File: src/rtl/tc_pkg.sv
// Shared encodings for the timer/counter: bus register selects, CTRL bit
// positions, MODE values and FSM state codes.
package tc_pkg;

  typedef enum logic [1:0] {
    SEL_CTRL   = 2'd0,
    SEL_PRESET = 2'd1,
    SEL_COUNT  = 2'd2,
    SEL_RSVD   = 2'd3
  } sel_e;

  localparam int CTRL_EN      = 0;
  localparam int CTRL_MODE_LO = 1;
  localparam int CTRL_MODE_HI = 2;
  localparam int CTRL_IM      = 3;

  localparam logic [1:0] MODE_ONESHOT = 2'b00;

  typedef enum logic [1:0] {
    ST_IDLE = 2'd0,
    ST_LOAD = 2'd1,
    ST_CNT  = 2'd2,
    ST_INT  = 2'd3
  } state_e;

endpackage

File: src/rtl/tc.sv
// Bus-mapped down-counting timer with one-shot and auto-reload modes.
// Register writes take priority: the FSM and counter hold in any WE cycle.
module tc
  import tc_pkg::*;
(
  input  logic        clk,
  input  logic        reset,
  input  logic [31:2] Addr,
  input  logic        WE,
  input  logic [31:0] Din,
  output logic [31:0] Dout,
  output logic        IRQ
);

  logic [3:0]  r_ctrl;
  logic [31:0] r_preset;
  logic [31:0] r_count;
  logic        r_irq;
  state_e      r_state;

  state_e      w_state_next;
  sel_e        w_sel;
  logic        w_en;
  logic [1:0]  w_mode;
  logic        w_count_last;
  logic        w_load_cnt;
  logic        w_dec_cnt;
  logic        w_set_irq;
  logic        w_clr_irq;
  logic        w_clr_en;
  logic        w_unused_addr;

  assign w_sel         = sel_e'(Addr[3:2]);
  assign w_unused_addr = ^Addr[31:4];
  assign w_en          = r_ctrl[CTRL_EN];
  assign w_mode        = r_ctrl[CTRL_MODE_HI:CTRL_MODE_LO];
  // COUNT of 1 or 0 both end the run; 0 wraps to all-ones on the decrement.
  assign w_count_last  = (r_count <= 32'd1);

  always_ff @(posedge clk or posedge reset) begin
    if (reset) begin
      r_state <= ST_IDLE;
    end else begin
      r_state <= w_state_next;
    end
  end

  always_comb begin
    w_state_next = r_state;
    if (!WE) begin
      case (r_state)
        ST_IDLE: if (w_en) w_state_next = ST_LOAD;
        ST_LOAD: w_state_next = ST_CNT;
        ST_CNT: begin
          if (!w_en)             w_state_next = ST_IDLE;
          else if (w_count_last) w_state_next = ST_INT;
        end
        ST_INT:  w_state_next = ST_IDLE;
        default: w_state_next = ST_IDLE;
      endcase
    end
  end

  always_comb begin
    w_load_cnt = 1'b0;
    w_dec_cnt  = 1'b0;
    w_set_irq  = 1'b0;
    w_clr_irq  = 1'b0;
    w_clr_en   = 1'b0;
    if (!WE) begin
      case (r_state)
        ST_IDLE: w_clr_irq = w_en;
        ST_LOAD: w_load_cnt = 1'b1;
        ST_CNT: begin
          w_dec_cnt = w_en;
          w_set_irq = w_en & w_count_last;
        end
        ST_INT: begin
          // One-shot keeps the irq flag and disables itself; auto-reload pulses.
          if (w_mode == MODE_ONESHOT) w_clr_en  = 1'b1;
          else                        w_clr_irq = 1'b1;
        end
        default: ;
      endcase
    end
  end

  always_ff @(posedge clk or posedge reset) begin
    if (reset) begin
      r_ctrl   <= 4'd0;
      r_preset <= 32'd0;
      r_count  <= 32'd0;
      r_irq    <= 1'b0;
    end else begin
      if (WE) begin
        case (w_sel)
          SEL_CTRL:   r_ctrl   <= Din[3:0];
          SEL_PRESET: r_preset <= Din;
          default: ;
        endcase
      end
      if (w_load_cnt)     r_count <= r_preset;
      else if (w_dec_cnt) r_count <= r_count - 32'd1;
      if (w_set_irq)      r_irq <= 1'b1;
      else if (w_clr_irq) r_irq <= 1'b0;
      if (w_clr_en)       r_ctrl[CTRL_EN] <= 1'b0;
    end
  end

  always_comb begin
    case (w_sel)
      SEL_CTRL:   Dout = {28'd0, r_ctrl};
      SEL_PRESET: Dout = r_preset;
      SEL_COUNT:  Dout = r_count;
      default:    Dout = 32'd0;
    endcase
  end

  assign IRQ = r_irq & r_ctrl[CTRL_IM];

endmodule

File: config.mk
export PLATFORM = ihp-sg13g2
export DESIGN_NAME = tc
export DESIGN_NICKNAME = d
export VERILOG_FILES = /design/src/rtl/tc_pkg.sv /design/src/rtl/tc.sv
export SDC_FILE = /design/constraint.sdc
export NUM_CORES = 1
export LEC_CHECK = 0
export BUFFER_PORTS_ARGS = -buffer_cell sg13g2_buf_1
export CORE_ASPECT_RATIO = 1.1
export CORE_MARGIN = 20
export CORE_UTILIZATION = 49
export DETAILED_ROUTE_END_ITERATION = 10
export PLACE_DENSITY = 0.84
export SYNTH_ARGS = -nofsm -noshare
export SYNTH_HDL_FRONTEND = slang
export SYNTH_SLANG_ARGS = --single-unit
File: constraint.sdc
create_clock -name clk -period 1.66 [get_ports clk]
set_input_delay 0.166 -clock clk [delete_from_list [all_inputs] [get_ports clk]]
set_output_delay 0.166 -clock clk [all_outputs]
set_load 0.02 [all_outputs]
# --- After elaboration in Yosys (flattened, before gate mapping) ---
# Index checks and enable logic that the tools add are counted.
word_totals:
  out_inout_bits: 33
  wordCells: 53
  input_bits: 65
  register_bits: 71
op_classes:
  n_eq_ne: 7
  n_lt_le_gt_ge: 1
  add_sub_neg: 1
  reduce_logical: 11
  muxes: 24
  n_bitwise: 3
op_table:
  columns: ["operator", "count"]
  rows:
  - ["case mux 32 bit (3 select lines)", 1]
  - ["2-to-1 mux 32 bit", 2]
  - ["<= comparator 32 x 1 -> 1 bit, second input constant", 1]
  - ["subtractor 32 x 1 -> 32 bit, second input constant", 1]
  - ["2-to-1 mux 1 bit", 16]
  - ["case mux 2 bit (4 select lines)", 1]
  - ["nonzero test 2 bit", 4]
  - ["== test 2 bit, second input constant", 3]
  - ["logical NOT 2 bit", 3]
  - ["2-to-1 mux 2 bit", 3]
  - ["AND reduction 2 bit", 3]
  - ["== test 2 x 1 -> 1 bit, second input constant", 2]
  - ["!= test 3 bit, second input constant", 1]
  - ["AND reduction 3 bit", 1]
  - ["bitwise AND 1 bit", 2]
  - ["!= test 2 bit, second input constant", 1]
  - ["case mux 1 bit (2 select lines)", 1]
  - ["NOT 1 bit", 1]

# --- Depth between registers and ports, before layout ---
# Gate-level depths: netlist of run 1.
depth:
  word_depth: 6
  depth_mapped: 7
  depth_no_buf: 5

# --- Worst setup path after synthesis of run 1 ---
# OpenSTA, ideal clock, no wires.
synth_path:
  path_type: "register to register"
  from: "register r_count[7]"
  to: "register r_count[27]"
  setup_time_ns: 0.123
  synth_period_minus_slack_ns: 1.181
  path_slack_ns: 0.479
  required_ns: 1.537
  t_arrival_ns: 1.058
  path_stages_with_launch: 7
  n_path_buf: 1
  path_cell_list: "dfrbpq_1 -> nor4_2 -> nand4_1 -> buf_4 -> or4_1 -> nor4_2 -> o21ai_1"
synth_between:
  elab_chain_len: 3
synth_rtl:
  columns: ["element", "line_no", "rtl"]
  rows:
  - ["from (decl)", "tc.sv:17", "logic [31:0] r_count;"]
  - ["from (signal assigned)", "tc.sv:102", "if (w_load_cnt) r_count <= r_preset;"]
  - ["from (signal assigned)", "tc.sv:103", "else if (w_dec_cnt) r_count <= r_count - 32'd1;"]
  - ["subtractor 32 x 1 -> 32 bit", "tc.sv:103", null]
  - ["2-to-1 mux 32 bit", "tc.sv:103", null]
  - ["2-to-1 mux 32 bit", "tc.sv:102", null]
# Every way passes these cells. The select of a mux whose other input is x is not followed.
# A chain may end at the register's enable or synchronous reset.

# --- Final worst setup path of run 1 ---
layout_path:
  from: "register r_count[0]"
  to: "register r_count[26]"
# The elaborated chain is that of the path after synthesis.

==> flow_summary_export.csv, run 1 <==
group,metric,value,unit
outcome,status,"finished, violations left",
outcome,failed_checks,"max-fanout violations",
cells_and_area,drive_gt1_share,5.65,%
floorplanning,core,13600,um^2
clocking,path_clk_slew,0.04,ns
floorplanning,pin_count,98,
floorplanning,die_h,165,um
global_routing,track_usage,7.85,%
global_routing,top_usage_layer,"Metal2",
global_routing,grt_pass1_vias,3451,
cells_and_area,areaGrowthSynthToFinish,17.2,%
hold_path,worstHoldStart,"Din[8]",
timing,hold_viol_final,0,
placed_design,hpwl,11.1,mm
detailed_routing,drc,0,
power,vdd_drop_max,7980,uV
critical_path,crit_fanout,8,
global_routing,metal2_usage,20.8,%
clocking,htreeDepth,4,
power,p_clk_share,21.4,%
clocking,insertion_delay,0.33,ns
clocking,cts_buffer_depth,2,
floorplanning,rows,32,
global_routing,grt_max_degree,17,
power,power.internal,0.00419,W
power,powerDensity,699,nW/um^2
power,comb_power_share,18.9,%
critical_path,crit_path_top_delay_cell,"dfrbpq_1",
clocking,cts-buffers-inserted,17,
logic_synthesis,mappedNetlistNets,471,
cells_and_area,fill_cells,698,
timing,slew_viol_final,0,
power,seqPwrFrac,59.7,%
timing,min_period,1.49,ns
logic_synthesis,synth-seq-cells,71,
critical_path,worst_setup_path_end_kind,"flop",
power,total_leakage_power,396,nW
timing,final-setup-viol-count,0,
global_routing,grt_pass1_wl,22.7,mm
timing,setup_tns,0,ns
run,maxCapViolCount,0,
critical_path,crit_path_start_kind,"flop",
critical_path,cp_cell_sequence,"nor4_2 > nand4_1 > buf_1 > or2_1 > nor3_1 > mux2_1",
logic_synthesis,syn_inst,406,
clocking,ctsRootBufferMaster,"buf_4",
critical_path,crit_start,"r_count[0]",
logic_synthesis,syn_area,6910,um^2
clocking,cts_tree,"built",
placed_design,finalWeightedCongestion,0.514,
cells_and_area,antenna_cells,0,
detailed_routing,wl_per_cell,26.9,um
timing,max_slew_margin,84.9,%
logic_synthesis,synth_seq_area_share,50.4,%
critical_path,r2r_start,"r_count[0]",
global_routing,antenna_found_initial,0,
critical_path,critPathMaxStageDelay,0.24,ns
detailed_routing,drt_iter0_drc,214,
global_routing,grtUsagemetal4,0.0561,%
timing,fin_ws,0.169,ns
detailed_routing,vias,3339,
power,swShare,26.0,%
floorplanning,tap_cells,0,
timing,rsz0062_at_grt,"no",
logic_synthesis,ys_warn_count,1,
cells_and_area,final_nets,589,
detailed_routing,finalWirelength,14.3,mm
timing,max_freq,0.671,GHz
floorplanning,initial_utilization,50.6,%
timing,worstMarginPinSlew,0.379,ns
logic_synthesis,synth_area_per_cell,17.0,um^2
critical_path,arrival,1.70,ns
critical_path,critPathRequiredTime,1.87,ns
placed_design,io_buffer_count,69,
floorplanning,die_area,25200,um^2
clocking,cts.sinks,71,
placed_design,pre_cts_slack,0.198,ns
detailed_routing,dr.pass1.iters,4,
critical_path,worstRegToRegCells,6,
timing,skew,0.00536,ns
timing,final.period_utilization,89.8,%
global_routing,grt.overflow.total,0,
detailed_routing,vias_per_cell,6.29,
power,p_switching,0.00147,W
logic_synthesis,ys_types,30,
critical_path,crit_type,"reg2reg",
global_routing,grtUsagemetal3,11.8,%
hold_path,whs_path_depth,2,
floorplanning,die_w,153,um
detailed_routing,ant_nets,0,
hold_path,min_path_type,"in2reg",
timing,drv_fanout,1,
[power by group through the flow]
stage	Clock [W]	Sequential, W	Combinational [W]
2_1_floorplan	0	0.00327	0.000772
3_3_place_gp	0	0.00337	0.000993
3_5_place_dp	0	0.00340	0.00105
4_1_cts	0.00123	0.00338	0.00106
5_1_grt	0.00131	0.00343	0.00119
6_report	0.00121	0.00338	0.00107
[path summary, 6_finish.rpt]
check | slack, ns | to
max | 0.17 | r_count[26]
max in group asynchronous | 0.94 | r_count[3]
min reg2reg | 0.31 | r_count[23]
min in group asynchronous | 0.20 | r_preset[30]
max reg2reg | 0.17 | r_count[26]
min | 0.03 | r_preset[8]
[sequential cells by signal, summed over array words and instances (netlist names)]
| register | cells |
|---|---|
| r_state | 2 |
| r_irq | 1 |
| r_count | 32 |
| r_ctrl | 4 |
| r_preset | 32 |
[cell usage after synthesis]
cell type  number  area share, %
inv_1          46            3.6
or3_1           4           0.74
buf_4           3           0.63
nand2b_1        7           0.92
buf_2           4           0.53
nand2_1        29            3.0
a22oi_1        38            6.0
nand3_1         5           0.66
and4_1          2           0.42
or4_1           2           0.42
mux2_1         40             11
dfrbpq_1       71             50
or2_1           3           0.39
xor2_1          2           0.42
a21oi_1        17            2.2
nor3_2          2           0.47
buf_1          13            1.4
and2_1          7           0.92
a21oi_2         1           0.21
a21o_1          2           0.37
xnor2_1         2           0.42
nor4_2          8            2.5
nand4_1         5           0.79
nor3_1         12            1.6
nor4_1          6           0.95
nor2_1         22            2.3
nor2b_1         9            1.2
a221oi_1        3           0.63
nor2_2          1           0.16
o21ai_1        40            5.3
[logic make-up after synthesis]
family                    share of synthesized area (%)
DFF                                                50.4
buffers and inverters                              6.15
AOI/OAI and AO/OA                                  14.7
xor gates and xnor gates                          0.841
and+or+nand+nor                                    17.5
muxes                                              10.5
[metal layers]
layer | wire, um | up-vias
Metal5 | 12 | -
Metal4 | 545 | 2
Metal3 | 5970 | 104
Metal2 | 7740 | 1494
Metal1 | - | 1739
[final cells by class]
| class | count | area (um^2) | area share, % |
|---|---|---|---|
| Timing Repair Buffer | 119 | 920 | 11.4 |
| Clock inverter | 9 | 49.0 | 0.605 |
| Inverter | 46 | 250 | 3.09 |
| Multi-Input combinational cell | 269 | 3000 | 37.1 |
| Clock buffer | 17 | 392 | 4.84 |
| Sequential cell | 71 | 3480 | 43.0 |
[per-stage QoR]
stage	instances	util [%]	hold slack (ns)	cell area, um^2	total power, W
after floorplan	406	-	0.269	6910	0.00404
final	531	59.3	0.0252	8090	0.00566
after global placement	499	55.4	0.294	7560	0.00436
after global routing	531	59.3	0.000757	8090	0.00593
after CTS	525	58.6	0.00603	8000	0.00567
after detailed placement	499	55.4	0.300	7560	0.00444
[cells in the final DEF (no fill, tap or decap), drive strengths merged]
cell         count
mux2            40
xor2             2
dfrbpq          71
a21o             2
a221oi           3
nor2            23
dlygate4sd3      6
nand2           29
or2              3
a21oi           18
nor3            14
nor2b            9
nand4            5
nand3            5
or3              4
o21ai           40
nand2b           7
xnor2            2
buf            130
and4             2
or4              2
nor4            14
inv             55
a22oi           38
and2             7
[repair_timing]
item / in CTS / in global routing
hold buffers: 0 / 6
hold endpoints to repair: 0 / 6
setup buffers: 0 / 0
gates resized for setup: 0 / 0
[worst max-delay path, delay by kind of cell (launching register included)]
family,cells,cell delay (ns)
and+or+nand+nor,4,0.71
muxes,1,0.19
DFF,1,0.24
buffers and inverters,1,0.21
No activity file was read; power rests on OpenSTA's default activity.
==> run 2: changes to the inputs <==
- ABC_AREA: unset -> 1
- CORE_UTILIZATION: 49 -> 50
- PLACE_DENSITY: 0.84 -> 0.85
==> run 2 against run 1 <==
  * The flow still finishes with violations (max-fanout violations)
  * Die area increased by 0.41%
  * Worst hold slack got worse by 0.0092 ns
  * Worst setup slack worse by 0.017 ns
  * Register-to-register slack lost 0.02 ns
  * Fmax down 1.2%
  * Synthesized area increased by 2.6%
  * Non-clock buffer count rose by 7
  * Total power rose by 6.1%
  * First-iteration DRC count grew 18%
  * Combinational power grew 37%
  * Clock skew down 0.0012 ns
  * Critical path type unchanged
  * Highest routed layer unchanged
==> flow_summary_export.csv, run 2 <==
group,metric,value,unit
logic_synthesis,syn_inst,485,
critical_path,worst_setup_path_end_kind,"flop",
power,comb_power_share,24.5,%
detailed_routing,drc,0,
clocking,cts_tree,"built",
critical_path,crit_type,"reg2reg",
cells_and_area,areaGrowthSynthToFinish,18.8,%
cells_and_area,multi_input_area,3120,um^2
cells_and_area,regArea,3480,um^2
logic_synthesis,synth_seq_area_share,49.1,%
floorplanning,pin_count,98,
global_routing,grt_pass1_vias,3730,
detailed_routing,vias,3853,
logic_synthesis,mappedNetlistNets,550,
clocking,htreeDepth,4,
critical_path,arrival,1.73,ns
logic_synthesis,ys_warn_count,1,
clocking,path_clk_slew,0.03,ns
critical_path,critPathMaxStageDelay,0.22,ns
outcome,status,"finished, violations left",
critical_path,critPathRequiredTime,1.88,ns
placed_design,hpwl,11.8,mm
floorplanning,die_h,165,um
timing,final-setup-viol-count,0,
timing,fin_ws,0.152,ns
critical_path,rrSetupSlack,0.15,ns
detailed_routing,drt_iter0_drc,253,
cells_and_area,drive_gt1_share,5.50,%
timing,worstMarginPinSlew,0.373,ns
global_routing,track_usage,8.48,%
floorplanning,die_area,25300,um^2
logic_synthesis,synth_most_common_cell,"nand2_1",
placed_design,finalWeightedCongestion,0.520,
logic_synthesis,yosysTopAreaCellShare,49.1,%
logic_synthesis,synth_area_per_cell,14.6,um^2
logic_synthesis,ys_types,23,
outcome,failed_checks,"max-fanout violations",
placed_design,io_buffer_count,69,
timing,setup_tns,0,ns
power,powerDensity,714,nW/um^2
timing,skew,0.00418,ns
hold_path,whs_path_depth,2,
clocking,cts-buffers-inserted,17,
global_routing,grt_max_degree,17,
detailed_routing,finalWirelength,15.4,mm
global_routing,antenna_found_initial,0,
detailed_routing,dr.pass1.iters,5,
logic_synthesis,synth_top_flop_cell,"dfrbpq_1",
timing,drv_fanout,1,
hold_path,worstHoldStart,"Din[4]",
timing,final.period_utilization,90.9,%
power,p_clk_share,20.5,%
critical_path,crit_path_top_delay_cell,"dfrbpq_1",
detailed_routing,wl_per_cell,25.0,um
logic_synthesis,syn_area,7090,um^2
timing,rsz0062_at_grt,"no",
cells_and_area,final_common_cell,"nand2_1",
placed_design,pre_cts_slack,0.183,ns
floorplanning,tap_cells,0,
hold_path,holdPathEnd,"r_preset[4]",
detailed_routing,ant_nets,0,
critical_path,cp_cell_sequence,"nor2_2 > nand2_2 > nor2_2 > nand3_1 > nor2_2 > nand2_2 > nor2_2 > nand2_1 > nand2_1 > nand2_1 > nand2_1 > nand2_1",
floorplanning,die_w,154,um
timing,min_period,1.51,ns
critical_path,r2r_start,"r_count[0]",
logic_synthesis,synth_common_cells,"nand2_1, dfrbpq_1, o21ai_1",
power,swShare,28.4,%
timing,hold_viol_final,0,
floorplanning,rows,32,
timing,max_freq,0.663,GHz
cells_and_area,final_cell_mix,"nand2_1, buf_1, dfrbpq_1, inv_1, o21ai_1",
power,seqPwrFrac,55.0,%
critical_path,crit_path_start_kind,"flop",
power,power.internal,0.00430,W
run,maxCapViolCount,0,
floorplanning,initial_utilization,51.7,%
hold_path,min_path_type,"in2reg",
power,p_switching,0.00171,W
global_routing,grt_pass1_wl,24.2,mm
timing,max_slew_margin,85.1,%
detailed_routing,vias_per_cell,6.23,
critical_path,worstRegToRegCells,12,
cells_and_area,antenna_cells,0,
clocking,cts.sinks,71,
timing,slew_viol_final,0,
logic_synthesis,synth-seq-cells,71,
logic_synthesis,yosys-top-cells-area,"dfrbpq_1, nand2_1, o21ai_1, mux2_1, inv_1",
cells_and_area,final_nets,676,
power,total_leakage_power,376,nW
cells_and_area,fill_cells,742,
clocking,insertion_delay,0.34,ns
power,vdd_drop_max,19400,uV
clocking,ctsRootBufferMaster,"buf_4",
global_routing,grt.overflow.total,0,
clocking,cts-resized-gates,0,
floorplanning,core,13700,um^2
logic_synthesis,yosysTopAreaCell,"dfrbpq_1",
critical_path,crit_fanout,6,
clocking,cts_buffer_depth,2,
critical_path,cpMostUsedCell,"nand2_1",
cells_and_area,largestRegisters,"r_count: 32 flops, r_preset: 32 flops, r_ctrl: 4 flops",
critical_path,r2r-end,"r_count[28]",
[run 2: cell count changes in the layout (fill, tap and decap cells not counted), moves of 8 or more]
| cell | before | now |
|---|---|---|
| nor2_1 | 22 | 33 |
| inv_1 | 55 | 70 |
| xnor2_1 | 2 | 10 |
| nand2_1 | 29 | 110 |
| a22oi_1 | 38 | 17 |
| mux2_1 | 40 | 24 |
| o21ai_1 | 40 | 66 |
| nor4_2 | 8 | 0 |
| nand3_1 | 5 | 22 |
[run 2: final cells by class]
cell class | count | area share [%]
repair buffers | 126 | 12.5
clock inverters | 9 | 0.582
flip-flops and latches | 71 | 41.3
inverters | 61 | 3.94
clock buffers | 17 | 4.66
multi-input cells | 334 | 37.0
[run 2: power groups by stage]
stage / registers [W] / clock network (W) / logic (W)
final: 0.00331 / 0.00123 / 0.00147
after CTS: 0.00330 / 0.00124 / 0.00145
after detailed placement: 0.00331 / 0 / 0.00143
after global placement: 0.00330 / 0 / 0.00136
after floorplan: 0.00322 / 0 / 0.00104
after global routing: 0.00335 / 0.00131 / 0.00165
[run 2: cell families (layout without fill, tap and decap cells)]
logic type | count (synthesis) | count (layout) | share of synthesized area, %
compound gates | 107 | 107 | 14.3
xor+xnor | 10 | 10 | 2.05
buf+inv | 80 | 213 | 6.96
flops | 71 | 71 | 49.1
mux | 24 | 24 | 6.14
simple gates | 193 | 193 | 21.5
[run 2: timing repair]
item                      in CTS  in global routing
setup buffers                  0                  0
hold buffers                   2                  9
hold endpoints to repair       2                  9
[run 2: how the worst max path moves through the flow]
stage                     startpoint           to  cells past startpoint
after floorplan                reset   r_count[0]                      1
after global placement    r_count[0]  r_count[28]                     12
after detailed placement  r_count[0]   r_state[1]                     10
after CTS                 r_count[0]   r_state[1]                     10
after global routing      r_count[0]  r_count[27]                     11
final                     r_count[0]  r_count[28]                     12
[run 2: through the flow]
stage	utilization, %	hold WS, ns	area, um^2	total power [W]	std cells
floorplan	-	0.271	7090	0.00426	485
global placement	56.9	0.284	7800	0.00465	581
detailed placement	56.9	0.289	7800	0.00474	581
CTS	60.4	0.00335	8270	0.00599	609
global route	61.4	0.000166	8420	0.00630	618
finish	61.4	0.0160	8420	0.00601	618
[run 2: worst max-delay path: cells and delay by family, from the launching register on]
kind | cells | cell delay, ns
DFF | 1 | 0.22
and+or+nand+nor | 12 | 1.17
[run 2: metal layers]
metal	up-vias	share of wire [%]	routed length (um)	global-route usage (%)
Metal5	-	0.12	19	0
Metal4	4	6.8	1050	0.634
Metal3	199	41	6290	11.7
Metal2	1746	52	8070	23.3
Metal1	1904	-	-	-
